--- src/rtl/ctr163_chain_ctrl_if.sv ---
// ---------------------------------------------------------------------------
// ctr163_chain_ctrl_if
//   Bundles the control-side and chain-side signals of the 74x163 chain
//   sequencer.
//   Control side: start, stop, pause, mode and count come in; busy, tick and
//                 done go out.
//   Chain side:   cnt_clr_l, cnt_ld_l, cnt_enp, cnt_ent and cnt_d go out to
//                 the counter stages; chain_rco comes back from the top stage.
//   modport slave  : the sequencer itself.
//   modport master : the surrounding system, which supplies the commands and
//                    the chain's RCO.
// ---------------------------------------------------------------------------
interface ctr163_chain_ctrl_if #(
    parameter int NSTAGE = 2
);
    localparam int W = 4 * NSTAGE;

    logic         start;
    logic         stop;
    logic         pause;
    logic         mode;
    logic [W-1:0] count;
    logic         chain_rco;

    logic         cnt_clr_l;
    logic         cnt_ld_l;
    logic         cnt_enp;
    logic         cnt_ent;
    logic [W-1:0] cnt_d;
    logic         busy;
    logic         tick;
    logic         done;

    modport slave (
        input  start, stop, pause, mode, count, chain_rco,
        output cnt_clr_l, cnt_ld_l, cnt_enp, cnt_ent, cnt_d, busy, tick, done
    );

    modport master (
        output start, stop, pause, mode, count, chain_rco,
        input  cnt_clr_l, cnt_ld_l, cnt_enp, cnt_ent, cnt_d, busy, tick, done
    );
endinterface

--- src/rtl/ctr163_chain_ctrl.sv ---
// ---------------------------------------------------------------------------
// ctr163_chain_ctrl
//   Sequencer for a cascade of NSTAGE 74x163-style 4-bit synchronous counters
//   that together form a programmable timer.
//
//   A START request in IDLE captures the preset P = (2^W - count) mod 2^W.
//   The sequencer then clears the chain for one cycle and loads P for one
//   cycle. After that it enables counting until the top stage's RCO reports
//   terminal count. One-shot mode returns to IDLE and pulses DONE. Auto-reload
//   mode reloads P and counts again. PAUSE freezes counting by moving to HOLD,
//   where ENT stays high and ENP drops. STOP aborts from any state.
//
// Ports
//   clk            system clock, rising edge
//   rst            asynchronous, active-high reset
//   bus (slave)    start/stop/pause/mode/count/chain_rco in;
//                  cnt_clr_l/cnt_ld_l/cnt_enp/cnt_ent/cnt_d/busy/tick/done out
// ---------------------------------------------------------------------------
module ctr163_chain_ctrl #(
    parameter int NSTAGE = 2
) (
    input  logic                 clk,
    input  logic                 rst,
    ctr163_chain_ctrl_if.slave   bus
);
    localparam int W = 4 * NSTAGE;

    localparam logic [2:0] ST_IDLE = 3'd0;
    localparam logic [2:0] ST_CLR  = 3'd1;
    localparam logic [2:0] ST_LOAD = 3'd2;
    localparam logic [2:0] ST_RUN  = 3'd3;
    localparam logic [2:0] ST_HOLD = 3'd4;

    logic [2:0]   state_reg,  state_next;
    logic [W-1:0] preset_reg, preset_next;
    logic         tick_reg,   tick_next;
    logic         done_reg,   done_next;
    logic [W-1:0] cnt_d_w;

    always_comb begin
        state_next  = state_reg;
        preset_next = preset_reg;
        tick_next   = 1'b0;
        done_next   = 1'b0;

        case (state_reg)
            ST_IDLE: begin
                if (bus.start && !bus.stop) begin
                    // Counting up from 2^W - count reaches all-ones on the
                    // count-th enabled cycle. count = 0 wraps to P = 0,
                    // which gives a full 2^W run.
                    preset_next = {W{1'b0}} - bus.count;
                    state_next  = ST_CLR;
                end
            end
            ST_CLR: begin
                state_next = bus.stop ? ST_IDLE : ST_LOAD;
            end
            ST_LOAD: begin
                state_next = bus.stop ? ST_IDLE : ST_RUN;
            end
            ST_RUN: begin
                if (bus.stop) begin
                    state_next = ST_IDLE;
                end else if (bus.chain_rco) begin
                    tick_next = 1'b1;
                    if (bus.mode) begin
                        state_next = ST_LOAD;
                    end else begin
                        state_next = ST_IDLE;
                        done_next  = 1'b1;
                    end
                end else if (bus.pause) begin
                    // The chain still advances on this edge, because ENP is
                    // high in RUN. Only the following cycles are frozen.
                    state_next = ST_HOLD;
                end
            end
            ST_HOLD: begin
                // RCO can be high while the chain sits at terminal count with
                // ENT=1, so it is deliberately not acted on here.
                if (bus.stop) begin
                    state_next = ST_IDLE;
                end else if (!bus.pause) begin
                    state_next = ST_RUN;
                end
            end
            default: begin
                state_next = ST_IDLE;
            end
        endcase
    end

    always_ff @(posedge clk or posedge rst) begin
        if (rst) begin
            state_reg  <= ST_IDLE;
            preset_reg <= '0;
            tick_reg   <= 1'b0;
            done_reg   <= 1'b0;
        end else begin
            state_reg  <= state_next;
            preset_reg <= preset_next;
            tick_reg   <= tick_next;
            done_reg   <= done_next;
        end
    end

    // Each counter stage takes its own nibble of the preset on its D inputs.
    generate
        for (genvar gi = 0; gi < NSTAGE; gi++) begin : g_stage_d
            assign cnt_d_w[4*gi +: 4] = preset_reg[4*gi +: 4];
        end
    endgenerate

    // The chain controls are Moore decodes of the state register. An
    // asynchronous reset therefore forces them to their idle values at once.
    assign bus.cnt_clr_l = (state_reg != ST_CLR);
    assign bus.cnt_ld_l  = (state_reg != ST_LOAD);
    assign bus.cnt_enp   = (state_reg == ST_RUN);
    assign bus.cnt_ent   = (state_reg == ST_RUN) || (state_reg == ST_HOLD);
    assign bus.cnt_d     = cnt_d_w;
    assign bus.busy      = (state_reg != ST_IDLE);
    assign bus.tick      = tick_reg;
    assign bus.done      = done_reg;
endmodule
--- src/flat_wrapper.sv ---
// flat-port wrapper written by rule: the top's interface ports become plain ports
module ctr163_chain_ctrl_flat 
#(
    parameter int NSTAGE = 2
)
  (clk, rst, bus_start, bus_stop, bus_pause, bus_mode, bus_count, bus_chain_rco, bus_cnt_clr_l, bus_cnt_ld_l, bus_cnt_enp, bus_cnt_ent, bus_cnt_d, bus_busy, bus_tick, bus_done);
  ctr163_chain_ctrl_if #(.NSTAGE(NSTAGE)) bus_i ();
  input  logic clk;
  input  logic rst;
  input wire logic [$bits(bus_i.start)-1:0] bus_start;
  input wire logic [$bits(bus_i.stop)-1:0] bus_stop;
  input wire logic [$bits(bus_i.pause)-1:0] bus_pause;
  input wire logic [$bits(bus_i.mode)-1:0] bus_mode;
  input wire logic [$bits(bus_i.count)-1:0] bus_count;
  input wire logic [$bits(bus_i.chain_rco)-1:0] bus_chain_rco;
  output wire logic [$bits(bus_i.cnt_clr_l)-1:0] bus_cnt_clr_l;
  output wire logic [$bits(bus_i.cnt_ld_l)-1:0] bus_cnt_ld_l;
  output wire logic [$bits(bus_i.cnt_enp)-1:0] bus_cnt_enp;
  output wire logic [$bits(bus_i.cnt_ent)-1:0] bus_cnt_ent;
  output wire logic [$bits(bus_i.cnt_d)-1:0] bus_cnt_d;
  output wire logic [$bits(bus_i.busy)-1:0] bus_busy;
  output wire logic [$bits(bus_i.tick)-1:0] bus_tick;
  output wire logic [$bits(bus_i.done)-1:0] bus_done;
  assign bus_i.start = bus_start;
  assign bus_i.stop = bus_stop;
  assign bus_i.pause = bus_pause;
  assign bus_i.mode = bus_mode;
  assign bus_i.count = bus_count;
  assign bus_i.chain_rco = bus_chain_rco;
  assign bus_cnt_clr_l = bus_i.cnt_clr_l;
  assign bus_cnt_ld_l = bus_i.cnt_ld_l;
  assign bus_cnt_enp = bus_i.cnt_enp;
  assign bus_cnt_ent = bus_i.cnt_ent;
  assign bus_cnt_d = bus_i.cnt_d;
  assign bus_busy = bus_i.busy;
  assign bus_tick = bus_i.tick;
  assign bus_done = bus_i.done;
  ctr163_chain_ctrl #(.NSTAGE(NSTAGE)) u_core (.clk(clk), .rst(rst), .bus(bus_i));
endmodule
--- config.mk ---
export PLATFORM = asap7
export DESIGN_NAME = ctr163_chain_ctrl_flat
export DESIGN_NICKNAME = d
export VERILOG_FILES = /design/src/rtl/ctr163_chain_ctrl_if.sv /design/src/rtl/ctr163_chain_ctrl.sv /design/src/flat_wrapper.sv
export SDC_FILE = /design/constraint.sdc
export NUM_CORES = 1
export LEC_CHECK = 0
export BUFFER_PORTS_ARGS = -buffer_cell BUFx2_ASAP7_75t_R
export CORE_MARGIN = 1
export CORE_UTILIZATION = 55
export CORNER = BC
export CTS_CLUSTER_DIAMETER = 50
export DETAILED_ROUTE_END_ITERATION = 16
export GPL_ROUTABILITY_DRIVEN = 0
export PLACE_DENSITY_LB_ADDON = 0.15
export SLEW_MARGIN = 20
export SYNTH_ARGS = -nofsm -noshare
export SYNTH_HDL_FRONTEND = slang
export SYNTH_SLANG_ARGS = --single-unit
--- constraint.sdc ---
# times in ps, capacitances in fF
create_clock -name clk -period 240 [get_ports clk]
set_input_delay 24 -clock clk [delete_from_list [all_inputs] [get_ports clk]]
set_output_delay 24 -clock clk [all_outputs]
set_load 1 [all_outputs]
# [After elaboration in Yosys (flattened, before gate mapping)]
# Index checks and enable logic that the tools add are counted.
# W data, S select, Z words.
[totals] reg_bits=13 input_bits=15 output_inout_bits=15 wordCells=38
[classes] addsub=1 eq_ne=9 n_mux=17 n_reduce_logical=7
[ops] operator="$mux W3" n=6
[ops] operator="$pmux W3 S5" n=1
[ops] operator="$sub A1 B8 Y8 const A" n=1
[ops] operator="$mux W1" n=7
[ops] operator="$eq A3 B2 Y1 const B" n=2
[ops] operator="$mux W2" n=3
[ops] operator="$ne A4 B4 Y1 const B" n=1
[ops] operator="$eq A3 B1 Y1 const B" n=1
[ops] operator="$eq A3 B3 Y1 const B" n=1
[ops] operator="$logic_not A3 Y1" n=1
[ops] operator="$ne A3 B1 Y1 const B" n=1
[ops] operator="$ne A3 B2 Y1 const B" n=1
[ops] operator="$ne A3 B3 Y1 const B" n=1
[ops] operator="$reduce_and A3 Y1" n=1
[ops] operator="$reduce_bool A3 Y1" n=1
[ops] operator="$ne A2 B1 Y1 const B" n=1
[ops] operator="$reduce_and A2 Y1" n=1
[ops] operator="$logic_and A1 B1 Y1" n=1
[ops] operator="$logic_not A1 Y1" n=1
[ops] operator="$logic_or A1 B1 Y1" n=1

# [Logic depth before layout (Yosys ltp)]
# Gate-level depths: netlist of the first run.
[depth] ltp_word=4 ltp_mapped=5 ltp_nobuf=4

# [Worst setup path before layout of the first run]
# No wires, ideal clock.
[synth_timing] path_type="reg2reg" start="reg u_core.state_reg[2]" end="reg u_core.preset_reg[6], in the netlist u_core.bus.cnt_d[6]" setup_time_ps=15.4 arrival_ps=139.8 required_time_ps=224.6 setup_slack_ps=84.8 stages_incl_launch_ff=6 path_buffers=2 period_less_slack_ps=155.2 cell_sequence="DFFASRHQNx1 -> BUFx3 -> AND5x2 -> BUFx3 -> NAND2x1 -> OAI22x1"
[synth_via] elab_chain_len=2
[synth_rtl] element="from (decl)" line="ctr163_chain_ctrl.sv:34" text="logic [2:0] state_reg, state_next;"
[synth_rtl] element="from (signal assigned)" line="ctr163_chain_ctrl.sv:101" text="state_reg <= state_next;"
[synth_rtl] element="$logic_not A3 Y1" line="ctr163_chain_ctrl.sv:46" text="case (state_reg)"
[synth_rtl] element="$reduce_and A2 Y1 (no source line)"
[synth_rtl] element="to (signal assigned)" line="ctr163_chain_ctrl.sv:102" text="preset_reg <= preset_next;"
[synth_rtl] element="to (decl)" line="ctr163_chain_ctrl.sv:35" text="logic [W-1:0] preset_reg, preset_next;"
# No other way between the ends.
# A chain may end at the register's enable or synchronous reset.

# [Final worst setup path of the first run]
[layout_timing] start="reg u_core.state_reg[2]" end="out bus_cnt_ent"
[layout_via] elab_chain_len=2 word_cells_on_any_way=3 classes_between="2 x eq/ne; 1 x reduce/logical"
[layout_rtl] element="$eq A3 B2 Y1 / $eq A3 B3 Y1 (equally long branches)" line="ctr163_chain_ctrl.sv:120" text="assign bus.cnt_ent = (state_reg == ST_RUN) || (state_reg == ST_HOLD);"
[layout_rtl] element="$logic_or A1 B1 Y1 (*)" line="ctr163_chain_ctrl.sv:120"
[layout_rtl] element="to (decl)" line="flat_wrapper.sv:19" text="output wire logic [$bits(bus_i.cnt_ent)-1:0] bus_cnt_ent;"
# Mark *: on every way between the ends. The rest lies on a longest branch, timed or not.

==> results.json, run 1 <==
{
  "powerDensity_mw_per_mm2": 25300,
  "worstSetupEndpointType": "output pin",
  "ctsResizeCount": 0,
  "synth_area_um2": 12.2,
  "die_area_um2": 45.1,
  "grt_pass1_wl_um": 365,
  "die_y_um": 6.71,
  "first_pass_iters": 2,
  "track_usage": 0.0650,
  "dp_hpwl_um": 174,
  "ys_ff_latch": 13,
  "finalMaxSlewViolations": 0,
  "htree_num_levels": 1,
  "placed_cell_area_um2": 15.5,
  "largest_register_ffs": 8,
  "drt.antenna.violating_nets": 0,
  "cp_slowest_cell": "DFFASRHQNx1",
  "hold_buffers": 0,
  "final_nets": 151,
  "cts.sinks": 13,
  "relSlewSlack": 0.755,
  "cts_setup_buffers": 0,
  "ys_top_cells_by_area": "DFFASRHQNx1 40%, INVx1 6.8%, AND2x2 4.3%",
  "grt_remaining_overflow": 0,
  "io_pins": 30,
  "final_area_um2": 16.0,
  "worstPathMaxFanout": 10,
  "ys_seq_area_frac": 0.403,
  "hp-class": "in -> reg",
  "vias": 919,
  "synthDistinctLibCells": 27,
  "fin_crit_ps": 195,
  "wl_um": 215,
  "finalHoldViolCount": 0,
  "synthArstFlopShare": 1.00,
  "leakagePower_nw": 8.10,
  "clk_pin_slew_ps": 19,
  "arrival_ps": 171,
  "rsz0062_at_grt": "no",
  "vdd_drop_max_uv": 7980,
  "crit_type": "reg -> out",
  "drive_gt1_frac": 0.415,
  "yosys_warnings": 1,
  "grt_max_degree": 17,
  "yosys.area.top_type_share": 0.403,
  "outcome": "completed",
  "synthTopCellsByCount": "19 x INVx1, 13 x DFFASRHQNx1, 6 x AND2x2, 6 x AO21x1, 6 x NOR2x1",
  "wl_m4_um": 30,
  "avgSynthCellArea_um2": 0.130,
  "timing.final.ws_setup_ps": 44.9,
  "cts_tree": "done",
  "drc_errors": 0,
  "area_growth_pct": 30.5,
  "die_w_um": 6.71,
  "setup_tns_ps": 0,
  "worstMarginPinSlew_ps": 78.5,
  "worstSkewPairLatency_ps": 31,
  "synthFlopType": "DFFASRHQNx1",
  "cts_buffer_depth": 2,
  "synth_top_cell_by_area": "DFFASRHQNx1",
  "coreArea_um2": 21.3,
  "pre_cts_slack_ps": 62.3,
  "synth_cells": 94,
  "finClkSkew_ps": 2.31,
  "initial_core_util": 0.573,
  "maxCapViolations": 0,
  "wire_per_inst_um": 1.27,
  "critical_path_required_ps": 216,
  "fp-row-count": 17,
  "io_buffers": 29,
  "report.final.setup_viol": 0,
  "fmax_mhz": 5130,
  "cp_cell_sequence": "INVx1 > AND3x1 > OR2x2 > BUFx2",
  "wl_m3_um": 100,
  "via_per_inst": 5.44,
  "cts_buffers": 3,
  "crit_path_start_kind": "register",
  "first_iter_violations": 11,
  "clockRootBuffer": "BUFx2",
  "grt_pass1_vias": 927,
  "post-route-period-util": 0.813,
  "synth_most_common_cell": "INVx1",
  "antenna_cells": 0,
  "max_stage_delay_ps": 68,
  "m2_length_um": 70
}
-- layout make-up --
type	count	area, µm²
timing repair buffer	29	2.11
tap	34	0.991
tie	13	0.569
clock buffer	4	0.452
sequential	13	4.93
fill	125	5.37
multi-input combinational	57	6.07
inverter	19	0.831
-- where the power goes --
part	internal (mW)	leakage, nW	switching (mW)
registers	0.117	1.45	0.0349
logic	0.103	6.29	0.0755
clock network	0.0448	0.359	0.0285
-- logic make-up after synthesis --
family | synth area share
compound gates | 0.150
xor+xnor | 0.0394
fa+ha+maj | 0.0107
buf+inv | 0.0967
flops | 0.403
other cells | 0.00358
simple gates | 0.296
-- per-layer routing --
layer	part of all wire	track usage	up-vias
M7	0	0	-
M6	0	0	0
M5	0.065	0.0398	0
M4	0.14	0.0321	23
M3	0.47	0.118	58
M2	0.33	0.134	465
M1	-	-	373
-- cell usage in the layout, fill, tap and decap left out, types with 3 or more instances in the layout --
| master | count |
|---|---|
| DFFASRHQNx1 | 13 |
| AND3x1 | 5 |
| NAND2x1 | 5 |
| NOR2x1 | 6 |
| OAI22x1 | 3 |
| OA21x2 | 4 |
| BUFx2 | 32 |
| AND2x2 | 6 |
| OR2x2 | 3 |
| INVx1 | 19 |
| AO21x1 | 6 |
| TIEHIx1 | 13 |
-- critical path, delay by kind of cell, from the launching register on --
| kind | cells | cell delay [ps] |
|---|---|---|
| DFF | 1 | 68 |
| and+or+nand+nor | 2 | 33 |
| buffers and inverters | 2 | 37 |
-- metrics by stage --
stage / utilization / hold slack (ps) / total power [mW] / instances
final: 0.748 / 4.66 / 0.404 / 169
after global routing: 0.748 / 4.52 / 0.419 / 169
after CTS: 0.748 / 4.38 / 0.406 / 169
after detailed placement: 0.727 / 38.5 / 0.333 / 165
after global placement: 0.727 / 38.5 / 0.331 / 165
after floorplan: - / 22.8 / 0.281 / 106
-- worst paths after layout --
path	startpoint	to	slack, ps	cells past startpoint
min reg2reg	u_core.bus.cnt_d[3]	u_core.bus.cnt_d[3]	38	1
max	u_core.state_reg[2]	bus_cnt_ent	45	4
max in group asynchronous	rst	u_core.bus.cnt_d[1]	218	2
min in group asynchronous	rst	u_core.bus.cnt_d[7]	7	2
min	bus_mode	u_core.bus.done	5	3
max reg2reg	u_core.state_reg[0]	u_core.bus.cnt_d[2]	59	3
Note: power is estimated with default switching activity, not from simulation.
==> inputs of run 2 (changes only) <==
--- a/config.mk
+++ b/config.mk
@@ -7,7 +7,7 @@
 export LEC_CHECK = 0
 export BUFFER_PORTS_ARGS = -buffer_cell BUFx2_ASAP7_75t_R
 export CORE_MARGIN = 1
-export CORE_UTILIZATION = 55
+export CORE_UTILIZATION = 51
 export CORNER = BC
 export CTS_CLUSTER_DIAMETER = 50
 export DETAILED_ROUTE_END_ITERATION = 16
==> constraint.sdc (replaced) <==
# times in ps, capacitances in fF
create_clock -name clk -period 200 [get_ports clk]
set_input_delay 20 -clock clk [delete_from_list [all_inputs] [get_ports clk]]
set_output_delay 20 -clock clk [all_outputs]
set_load 1 [all_outputs]
==> run 2 against run 1 <==
Non-clock buffer count grew 2. Hold slack worse by 2.2 ps. Clock skew fell by 0.66 ps. Core utilization decreased by 3.3 points. Sequential power is 17% higher. Total power grew 15%. Flip-flop and latch count unchanged. Die area increased by 5.5%. Global-route usage fell by 0.53 points. Critical path depth grew 1. Highest routed layer unchanged.
==> results.json, run 2 (same netlist as run 1, synthesis figures left out) <==
{
  "cp.depth": 5,
  "crit_type": "reg -> out",
  "initial_core_util": 0.548,
  "critPathTopFamily": "flip-flops",
  "worstSetupEndpointType": "output pin",
  "arrival_ps": 172,
  "io_buffers": 29,
  "finalMaxSlewViolations": 0,
  "fin_crit_ps": 192,
  "fmax_mhz": 5200,
  "cts_buffer_depth": 2,
  "finalHoldViolCount": 0,
  "drive_gt1_frac": 0.423,
  "outcome": "completed",
  "vias": 953,
  "ctsResizeCount": 0,
  "final_nets": 153,
  "dp_hpwl_um": 185,
  "hp-class": "in -> reg",
  "final_area_um2": 16.0,
  "max_stage_delay_ps": 60,
  "cts_setup_buffers": 0,
  "drt.antenna.violating_nets": 0,
  "powerDensity_mw_per_mm2": 29000,
  "leakagePower_nw": 8.07,
  "report.final.setup_viol": 0,
  "wl_um": 218,
  "vdd_drop_max_uv": 11400,
  "htree_num_levels": 1,
  "wl_m4_um": 17,
  "critical_path_required_ps": 180,
  "layout_commonest_cell": "BUFx2",
  "post-route-period-util": 0.961,
  "track_usage": 0.0598,
  "cts.sinks": 13,
  "finClkSkew_ps": 1.65,
  "wire_per_inst_um": 1.27,
  "crit_path_start_kind": "register",
  "grt_pass1_wl_um": 371,
  "die_y_um": 6.89,
  "antenna_cells": 0,
  "drc_errors": 0,
  "rsz0062_at_grt": "no",
  "clockRootBuffer": "BUFx2",
  "grt_remaining_overflow": 0,
  "clk_pin_slew_ps": 17,
  "grt_max_degree": 14,
  "m2_length_um": 78,
  "fp-row-count": 17,
  "first_pass_iters": 2,
  "post-route-util": 0.716,
  "worstPathMaxFanout": 7,
  "mostFrequentLayoutCells": "33 x BUFx2, 19 x INVx1, 13 x DFFASRHQNx1, 13 x TIEHIx1",
  "reg2reg_to": "u_core.bus.cnt_d[5]",
  "reg2reg_from": "u_core.state_reg[2]",
  "cp-endpoint": "bus_cnt_ent",
  "relSlewSlack": 0.758,
  "setup_tns_ps": 0,
  "area_growth_pct": 30.7,
  "wl_m3_um": 105,
  "coreArea_um2": 22.3,
  "crit_buf_inv": 2,
  "critPathLaunch": "u_core.state_reg[0]",
  "die_area_um2": 47.5,
  "first_iter_violations": 7,
  "largest_register_ffs": 8,
  "cp_slowest_cell": "DFFASRHQNx1",
  "worstMarginPinSlew_ps": 77.6,
  "via_per_inst": 5.57,
  "maxCapViolations": 0,
  "placed_cell_area_um2": 15.7,
  "cts_buffers": 3,
  "worstSkewPairLatency_ps": 30,
  "grt_pass1_vias": 947,
  "hold_buffers": 0,
  "die_w_um": 6.89,
  "r2r_slack_ps": 25,
  "ff2ff_path_depth": 4,
  "cts_tree": "done",
  "io_pins": 30,
  "cp_cell_sequence": "BUFx3 > NOR2x1 > AND2x2 > OR2x2 > BUFx2"
}
==> run 2: worst min-delay path by stage <==
| stage | start | end | cells after the start |
|---|---|---|---|
| after floorplan | bus_chain_rco | u_core.bus.done | 1 |
| after global placement | bus_mode | u_core.bus.done | 3 |
| after detailed placement | bus_mode | u_core.bus.done | 3 |
| after CTS | bus_mode | u_core.bus.done | 3 |
| after global routing | bus_mode | u_core.bus.done | 3 |
| final | bus_mode | u_core.bus.done | 3 |
==> run 2: final cells by class <==
type,instances,area (µm²)
fillers,142,6.34
multi-input cells,57,6.07
flip-flops and latches,13,4.93
repair buffers,31,2.29
well taps,34,0.991
inverters,19,0.831
tie cells,13,0.569
clock buffers,4,0.292
==> run 2: report_power, final <==
group          switching (mW)  internal (mW)
Combinational          0.0971          0.129
Clock                  0.0319         0.0266
Sequential             0.0374          0.141
Total                   0.166          0.296
==> run 2: layer usage <==
layer / GRT usage / part of all wire
M7: 0 / 0
M6: 0 / 0
M5: 0.0368 / 0.078
M4: 0.0240 / 0.078
M3: 0.120 / 0.48
M2: 0.113 / 0.36
==> run 2: worst reg2reg max path: stages (launching register included) <==
cell	delay (ps)
DFFASRHQNx1	68
AND5x2	44
BUFx3	27
NAND2x1	11
OAI22x1	11
==> run 2: through the flow <==
step	total power, mW	hold WS, ps	instances	setup WS [ps]
finish	0.462	2.43	171	7.84
global route	0.481	1.33	171	3.26
CTS	0.466	2.44	171	8.58
detailed placement	0.408	36.7	167	29.3
global placement	0.405	36.0	167	30.9
floorplan	0.337	18.8	106	44.8
